## src/rtl/i2c_reg_bridge.sv

```systemverilog
// Register-file bridge behind an I2C target front end: toggle-handshake events
// from the I2C domain set a register pointer, write bytes, and step through reads.
module i2c_reg_bridge #(
    parameter int         NUM_REGS  = 8,
    parameter logic [7:0] RESET_VAL = 8'h00,
    localparam int        PW        = $clog2(NUM_REGS)
) (
    input  logic                  clk,
    input  logic                  rst_n,
    input  logic                  addr_toggle,
    input  logic                  rw,
    input  logic                  rx_toggle,
    input  logic [7:0]            rx_data,
    input  logic                  tx_toggle,
    output logic [7:0]            tx_data,
    output logic [8*NUM_REGS-1:0] regs_flat,
    output logic                  wr_strobe,
    output logic [PW-1:0]         wr_addr,
    output logic [PW-1:0]         ptr
);

    typedef enum logic [1:0] {
        IDLE    = 2'd0,
        GET_PTR = 2'd1,
        WRITE   = 2'd2,
        READ    = 2'd3
    } state_t;

    // Bit order in the toggle vectors: [0] addr, [1] rx, [2] tx.
    logic [2:0] tog_in;
    logic [2:0] sync1_q, sync1_d;
    logic [2:0] sync2_q, sync2_d;
    logic [2:0] prev_q, prev_d;
    logic [1:0] rw_sync_q, rw_sync_d;
    logic [2:0] evt;
    logic       addr_evt, rx_evt, tx_evt;

    state_t        state_q, state_d;
    logic [PW-1:0] ptr_q, ptr_d;
    logic [7:0]    regs_q [NUM_REGS];
    logic [7:0]    regs_d [NUM_REGS];
    logic [7:0]    tx_data_q, tx_data_d;
    logic          wr_strobe_q, wr_strobe_d;
    logic [PW-1:0] wr_addr_q, wr_addr_d;

    assign tog_in   = {tx_toggle, rx_toggle, addr_toggle};
    assign evt      = sync2_q ^ prev_q;
    assign addr_evt = evt[0];
    assign rx_evt   = evt[1];
    assign tx_evt   = evt[2];

    always_comb begin
        // NOTE: every combinational output gets a default before any branch, so no path can leave a latch behind.
        sync1_d     = tog_in;
        sync2_d     = sync1_q;
        prev_d      = sync2_q;
        rw_sync_d   = {rw_sync_q[0], rw};
        state_d     = state_q;
        ptr_d       = ptr_q;
        regs_d      = regs_q;
        wr_strobe_d = 1'b0;
        wr_addr_d   = wr_addr_q;
        tx_data_d   = regs_q[ptr_q];

        // A fresh address phase always restarts the transfer and swallows any same-cycle data event.
        if (addr_evt) begin
            state_d = rw_sync_q[1] ? READ : GET_PTR;
        end else begin
            unique case (state_q)
                IDLE: ;
                GET_PTR: begin
                    if (rx_evt) begin
                        ptr_d   = rx_data[PW-1:0];
                        state_d = WRITE;
                    end
                end
                WRITE: begin
                    if (rx_evt) begin
                        regs_d[ptr_q] = rx_data;
                        wr_strobe_d   = 1'b1;
                        wr_addr_d     = ptr_q;
                        ptr_d         = ptr_q + 1'b1;
                    end
                end
                READ: begin
                    if (tx_evt) ptr_d = ptr_q + 1'b1;
                end
                default: state_d = IDLE;
            endcase
        end
    end

    always_ff @(posedge clk or negedge rst_n) begin
        if (!rst_n) begin
            sync1_q     <= '0;
            sync2_q     <= '0;
            prev_q      <= '0;
            rw_sync_q   <= '0;
            state_q     <= IDLE;
            ptr_q       <= '0;
            // NOTE: the register file is visible on regs_flat and must come up defined, so every entry is reset here.
            for (int i = 0; i < NUM_REGS; i++) regs_q[i] <= RESET_VAL;
            tx_data_q   <= RESET_VAL;
            wr_strobe_q <= 1'b0;
            wr_addr_q   <= '0;
        end else begin
            // NOTE: state is updated with non-blocking assignments so every flop samples pre-edge values.
            sync1_q     <= sync1_d;
            sync2_q     <= sync2_d;
            prev_q      <= prev_d;
            rw_sync_q   <= rw_sync_d;
            state_q     <= state_d;
            ptr_q       <= ptr_d;
            regs_q      <= regs_d;
            tx_data_q   <= tx_data_d;
            wr_strobe_q <= wr_strobe_d;
            wr_addr_q   <= wr_addr_d;
        end
    end

    for (genvar k = 0; k < NUM_REGS; k++) begin : g_flat
        assign regs_flat[8*k +: 8] = regs_q[k];
    end

    assign tx_data   = tx_data_q;
    assign wr_strobe = wr_strobe_q;
    assign wr_addr   = wr_addr_q;
    assign ptr       = ptr_q;

endmodule

```

## config.mk

```make
export PLATFORM = ihp-sg13g2
export DESIGN_NAME = i2c_reg_bridge
export DESIGN_NICKNAME = d
export VERILOG_FILES = /design/src/rtl/i2c_reg_bridge.sv
export SDC_FILE = /design/constraint.sdc
export NUM_CORES = 1
export LEC_CHECK = 0
export BUFFER_PORTS_ARGS = -buffer_cell sg13g2_buf_4
export CORE_MARGIN = 20
export CORE_UTILIZATION = 54
export DETAILED_ROUTE_END_ITERATION = 10
export GPL_TIMING_DRIVEN = 1
export PLACE_DENSITY = 0.83
export REMOVE_ABC_BUFFERS = 1
export SETUP_SLACK_MARGIN = 0.05
export SYNTH_ARGS = -nofsm -noshare
export SYNTH_HDL_FRONTEND = slang
export SYNTH_SLANG_ARGS = --single-unit
export TNS_END_PERCENT = 20
```

## constraint.sdc

```tcl
create_clock -name clk -period 1.55 [get_ports clk]
set_clock_uncertainty 0.1 [all_clocks]
set_input_delay 0.155 -clock clk [delete_from_list [all_inputs] [get_ports clk]]
set_output_delay 0.155 -clock clk [all_outputs]
set_load 0.01 [all_outputs]
```

==> results.md, run 1 <==
- Status: finished with violations
- Violated checks: max-fanout violations
- Peak VDD IR: ~13 mV
- CP Launch Type: flop
- Initial antenna violation count: 0
- Die W: 156.4 um
- Num Clock Sinks: 92
- Max-cap violations: 0
- Worst flop-to-flop path startpoint: prev_d[1]
- Ratio of cells with drive above 1 in the final layout: between 20% and 30%
- CTS root buffer: buf_4
- Register area: 0.004507 mm2
- Die Span Y: 156.4 um
- Placed cell area: around 0.0089 mm2
- DR WL Metal3: 6.604 mm
- Final nets: roughly 480
- Post-synth top area cell: dfrbpq_1
- Core ar.: 0.01317 mm2
- Post-DR vias/cell: 6.366
- Design Area, Final: 0.009520 mm2
- Tap cell count: 0
- Post-synth cell types: 24
- Metal2 wire length: between 8 and 9 mm
- Slew Limit Headroom: 80.39%
- Syn Inst Count: around 300
- Final setup viols: 0
- ANT cells: 0
- Metal4 wire len: 396 um
- Fin worst setup slack: 0.06326 ns
- Syn Area/Cell: 24.06 um2
- # DRC: 0
- Site Rows: 30
- R2R cell count: 5
- Hold Path Depth: 4
- Global placer's final weighted congestion: 0.5172
- Post-CTS sizing: 0
- Worst-Skew Late Latency: around 0.34 ns
- Via Count: a little under 3k
- Total negative slack: 0 ns
- Cts bufs inserted: 17
- Critical Path, Cell by Cell: xnor2_1 > nor4_1 > nand2_1 > buf_2 > mux2_1
- Clk slew on worst S/H paths: 0.04 ns
- Clock tree buffer depth: 2
- Synth-to-layout area growth: 30.13%
- Post-synth top area share: 61.61%
- Time the worst path needs with I/O delays and setup: 1.487 ns
- CP peak stage delay: 0.34 ns
- CP Launch Point: prev_d[1]
- Total GRT Usage: under 10%
- Crit-path max FO: 6
- Unrepaired setup endpoints after global routing: true
- Synth Warn #: 1
- Fillers: 530
- Ys flop type: dfrbpq_1
- Max-fanout violation count: 1
- CP required: 1.67 ns
- Worst hold path class: input pin to flop
- CTS tree: done
- Top cells by count, synth: 92 x dfrbpq_1, 88 x mux2_1, 19 x a22oi_1, 14 x o21ai_1, 12 x nand2_1
- Final hold violation count: 0
- Vias in the first global route: around 3.1k
- Pins Over Slew Limit: 0
- CTS HTree Levels: 4
- Final HPWL DP: roughly 12 mm
- Yosys reg bits: 92
- Synthesized cell area: 0.007316 mm2
- Antenna Nets Post-Route: 0
- Initial DRC Count: 232
- Max Clock Freq: 0.6726 GHz
- Die ar.: 0.02446 mm2
- Final period utilization: 95.92%
- WHS: ~0.076 ns
- Per-cell routed wire length: about 34 um
- Crit. End Element: flop
- WL final: 15.57 mm
- Setup CP Type: flop to flop
- Pre-CTS WS: ~0.1 ns
- Port bufs: 92
- Leak: around 310 nW
- Initial Util: 55.54%
- Pwr per Cell Area: 900.8 mW/mm2
- IO Count: 93
- Drt first pass iters: 4
- Worst hold path startpoint: rx_data[0]
- Grt total ovfl: 0
- Largest net degree at the start of global routing: 17
- Multi-input gate area in the final layout: 0.002667 mm2
- Critical-path top delay cell: nor4_1
- Top cells by area, synth: dfrbpq_1 62%, mux2_1 22%, a22oi_1 2.8%
- Worst EP arrival: about 1.6 ns
- Worst-Margin Slew: ~0.5 ns
- Most numerous cell in the Yosys netlist: dfrbpq_1
- Post-synthesis sequential area ratio: 61.61%
- Global-route wire length before repair: approximately 24 mm
-- final cells by class --
cell class / instances / share of cell area, %
multi-input combinational: 194 / 28.02
sequential: 92 / 47.34
clock inverter: 4 / 0.2287
inverter: 4 / 0.2287
clock buffer: 17 / 4.117
timing repair buffer: 153 / 20.07
-- registers in the layout, indices dropped and copies added (netlist names) --
name and cells:
ptr 3, prev_d 3, rw_sync_q 2, sync1_q 3, tx_data 8, state_q 2
wr_strobe 1, prev_q 3, wr_addr 3, regs_flat 64
-- final timing paths --
check | endpoint | slack (ns)
setup reg to reg | regs_flat[1] | 0.06
hold / removal | ptr[0] | 0.08
max in group asynchronous | regs_flat[53] | 0.54
setup / recovery | regs_flat[1] | 0.06
min in group asynchronous | wr_strobe | 0.30
hold reg to reg | prev_d[0] | 0.09
-- logic make-up (layout without fill, tap and decap cells) --
logic type,after synthesis,after routing,share of synthesized area [%]
flip-flops,92,92,61.61
multiplexers,88,88,21.83
AND/OR/NAND/NOR,62,62,8.210
AO/OA/AOI/OAI,38,38,5.224
buffers and inverters,18,178,1.935
XOR/XNOR,6,6,1.191
-- metal layers --
metal	vias up	track usage (%)	share of wire, %
Metal1	1489	-	-
Metal2	1395	23.00	55
Metal3	70	13.05	42
Metal4	0	0.4748	2.5
Metal5	-	0	0
-- where the power goes --
group | internal, W | switching, W
Combinational | 0.00149 | 0.00106
Sequential | 0.00424 | 0.000420
Clock | 0.000786 | 0.000574
-- cell usage in the layout, fill, tap and decap left out --
master	instances
nand3_1	2
a21oi_1	4
buf_8	17
dlygate4sd3_1	11
mux2_1	88
nand4_1	5
nor2_1	10
or2_1	8
xor2_1	3
a21o_1	1
nand2_1	12
buf_2	9
nor4_2	3
buf_1	40
nand2b_1	9
inv_1	8
dfrbpq_1	92
xnor2_1	3
nor3_2	2
o21ai_1	14
nor2b_1	6
and3_1	2
a22oi_1	19
nor4_1	1
buf_4	93
nand3b_1	2
-- per-stage QoR --
step           power, W  instances  utilization, %
2_1_floorplan  0.005829        290               -
3_3_place_gp   0.007153        430           67.66
3_5_place_dp   0.007236        430           67.66
4_1_cts        0.008609        462           72.16
5_1_grt        0.008925        464           72.27
6_report       0.008576        464           72.27
-- worst max-delay path: cells and delay by family, from the launching register on --
kind	cells	cell delay, ns
xor+xnor	1	0.16
buf+inv	1	0.19
flops	1	0.20
simple gates	2	0.56
mux	1	0.16
-- timing repair --
action / in CTS / in global routing
setup buffers: 0 / 2
endpoints found under the setup margin: 0 / 46
hold buffers: 11 / 0
hold endpoints to repair: 46 / 0
(Power assumes the default switching activity.)
==> run 2, diff against run 1 <==
--- a/config.mk
+++ b/config.mk
@@ -7,10 +7,10 @@
 export LEC_CHECK = 0
 export BUFFER_PORTS_ARGS = -buffer_cell sg13g2_buf_4
 export CORE_MARGIN = 20
-export CORE_UTILIZATION = 54
+export CORE_UTILIZATION = 40
 export DETAILED_ROUTE_END_ITERATION = 10
 export GPL_TIMING_DRIVEN = 1
-export PLACE_DENSITY = 0.83
+export PLACE_DENSITY = 0.65
 export REMOVE_ABC_BUFFERS = 1
 export SETUP_SLACK_MARGIN = 0.05
 export SYNTH_ARGS = -nofsm -noshare
==> results.md, run 2 (synthesis results as in run 1) <==
- Core Util, Final: 53.92% (was 72.27%)
- Initial antenna violation count: 0 (unchanged)
- Max-cap violations: 0 (unchanged)
- Final setup viols: 0 (unchanged)
- # DRC: 0 (unchanged)
- Core ar.: 0.01784 mm2 (was 0.01317 mm2)
- Power Total: 0.008591 W (was 0.008576 W)
- Post-DR vias/cell: 6.164 (was 6.366)
- Max-fanout violation count: 1 (unchanged)
- Pins Over Slew Limit: 0 (unchanged)
- Design Area, Final: 0.009622 mm2 (was 0.009520 mm2)
- Logic pwr share: 29.7% (was 29.8%)
- Final HPWL DP: 12.17 mm (was 11.86 mm)
- Final hold violation count: 0 (unchanged)
- Clock tree buffer depth: 2 (unchanged)
- Num Clock Sinks: 92 (unchanged)
- Largest net degree at the start of global routing: 17 (unchanged)
- Final period utilization: 88.83% (was 95.92%)
- ANT cells: 0 (unchanged)
- Clk slew on worst S/H paths: 0.03 ns (was 0.04 ns)
- Site Rows: 35 (was 30)
- Switching Share: 23.94% (was 24.01%)
- Crit. End Element: flop (unchanged)
- IO Count: 93 (unchanged)
- Synth-to-layout area growth: 31.52% (was 30.13%)
- Peak VDD IR: 5.621 mV (was 13.03 mV)
- CP peak stage delay: 0.23 ns (was 0.34 ns)
- Clk pwr share: 15.9% (about the same)
- Die Span Y: 175.2 um (was 156.4 um)
- Ratio of cells with drive above 1 in the final layout: 27.72% (was 26.72%)
- Global placer's final weighted congestion: 0.5146 (was 0.5172)
- Port bufs: 92 (unchanged)
- Switch Pwr: 0.002056 W (was 0.002059 W)
- Worst-Margin Slew: 0.2954 ns (was 0.4916 ns)
- Initial Util: 41.00% (was 55.54%)
- Drt first pass iters: 4 (unchanged)
- Global-route wire length before repair: 24.16 mm (was 23.60 mm)
- Unrepaired setup endpoints after global routing: false (was true)
- Vias in the first global route: 3145 (was 3133)
- Critical-path top delay cell: dfrbpq_1 (was nor4_1)
- Tap cell count: 0 (unchanged)
- Worst-Skew Late Latency: 0.34 ns (about the same)
- Cell family with most CP delay: simple AND/OR/NAND/NOR gates (unchanged)
- Final nets: 481 (was 476)
- Per-cell routed wire length: 33.71 um (was 33.55 um)
- Crit-path max FO: 5 (was 6)
- Placed cell area: 0.008969 mm2 (was 0.008912 mm2)
- Total GRT Usage: 7.168% (was 8.814%)
- Max Clock Freq: 0.7263 GHz (was 0.6726 GHz)
- Worst hold path class: input pin to flop (unchanged)
- Critical Path, Cell by Cell: nand2b_1 > nand3b_1 > buf_1 > nor4_2 > buf_1 > mux2_1 (was xnor2_1 > nor4_1 > nand2_1 > buf_2 > mux2_1)
- Max reg flops: 64 (unchanged)
- Die ar.: 0.03071 mm2 (was 0.02446 mm2)
- Status: finished with violations (unchanged)
- CTS root buffer: buf_4 (unchanged)
- Dpl cells: 435 (was 430)
- Reg power frac: 54.4% (was 54.3%)
- Slew Limit Headroom: 88.22% (was 80.39%)
- Worst EP arrival: 1.49 ns (was 1.61 ns)
- Commonest non-fill, non-tap cells in the layout: 94 x buf_4, 92 x dfrbpq_1, 88 x mux2_1, 40 x buf_1 (was 93 x buf_4, 92 x dfrbpq_1, 88 x mux2_1, 40 x buf_1, 19 x a22oi_1)
- CTS tree: done (unchanged)
- Initial DRC Count: 109 (was 232)
- Die W: 175.2 um (was 156.4 um)
- Setup CP Type: flop to flop (unchanged)
- Internal cell power: 0.006534 W (was 0.006517 W)
- WHS: 0.06605 ns (was 0.07645 ns)
- CP required: 1.67 ns (about the same)
- Grt total ovfl: 0 (unchanged)
- Critical path buffer and inverter count: 2 (was 1)
- Most common cell on crit path: buf_1
- Violated checks: max-fanout violations (unchanged)
- Antenna Nets Post-Route: 0 (unchanged)
- Pwr per Cell Area: 892.9 mW/mm2 (was 900.8 mW/mm2)
- CTS HTree Levels: 4 (unchanged)
- Cts bufs inserted: 17 (unchanged)
- Via Count: 2891 (was 2954)
- WL final: 15.81 mm (was 15.57 mm)
- Time the worst path needs with I/O delays and setup: 1.377 ns (was 1.487 ns)
- Leading cell type in the layout, fill and taps excluded: buf_4 (unchanged)
- Leak: 594.5 nW (was 314.1 nW)
- Finished Layout Cells: 469 (was 464)
- CP Launch Type: flop (unchanged)
## run 2: changes by cell type in the layout (fill, tap and decap cells not counted), sizes merged
cell | before | now
dlygate4sd3 | 11 | 12
buf | 159 | 163
## run 2: worst reg2reg max path, delay by kind of cell, from the launching register on
family | cells | stage delay (ns)
AND/OR/NAND/NOR | 3 | 0.44
buffers and inverters | 2 | 0.31
flip-flops | 1 | 0.23
multiplexers | 1 | 0.17
## run 2: cell type report
class	count	area [um2]
multi-input cells	194	2682
fillers	926	8223
flip-flops and latches	92	4507
clock inverters	4	21.77
clock buffers	17	391.9
repair buffers	158	1998
inverters	4	21.77
## run 2: routing by layer
layer	wire length [um]	global-route usage, %
Metal2	8286	17.43
Metal3	7298	11.80
Metal4	225	0.08855
Metal5	0	0
## run 2: power groups by stage
stage | Combinational (W) | Clock [W] | Sequential [W]
floorplan | 0.00101 | 0 | 0.00481
global placement | 0.00251 | 0 | 0.00471
detailed placement | 0.00254 | 0 | 0.00472
CTS | 0.00257 | 0.00139 | 0.00469
global route | 0.00276 | 0.00147 | 0.00475
finish | 0.00255 | 0.00137 | 0.00467
## run 2: what timing repair did
| item | CTS | global route |
|---|---|---|
| gates cloned | 0 | 0 |
| endpoints found under the hold margin | 54 | 0 |
| endpoints found under the setup margin | 3 | 53 |
| hold buffers | 12 | 0 |
| pin swaps | 0 | 1 |
| setup buffers | 0 | 1 |
| resized for setup | 1 | 7 |
## run 2: worst paths after layout
kind | startpoint | endpoint | slack [ns] | cells past startpoint
max in group asynchronous | rst_n | regs_flat[26] | 0.55 | 4
worst min-delay path | rx_data[0] | ptr[0] | 0.07 | 4
worst max-delay path | state_q[1] | regs_flat[43] | 0.17 | 6
worst min register to register | rw_sync_q[0] | rw_sync_q[1] | 0.09 | 0
worst max register to register | state_q[1] | regs_flat[43] | 0.17 | 6
min in group asynchronous | rst_n | wr_addr[2] | 0.30 | 2
## run 2: through the flow
step,setup TNS [ns],setup slack [ns]
finish,0,0.1731
global route,0,0.06640
CTS,0,0.04278
detailed placement,0,0.05985
global placement,0,0.05055
floorplan,-5.708,-0.2275
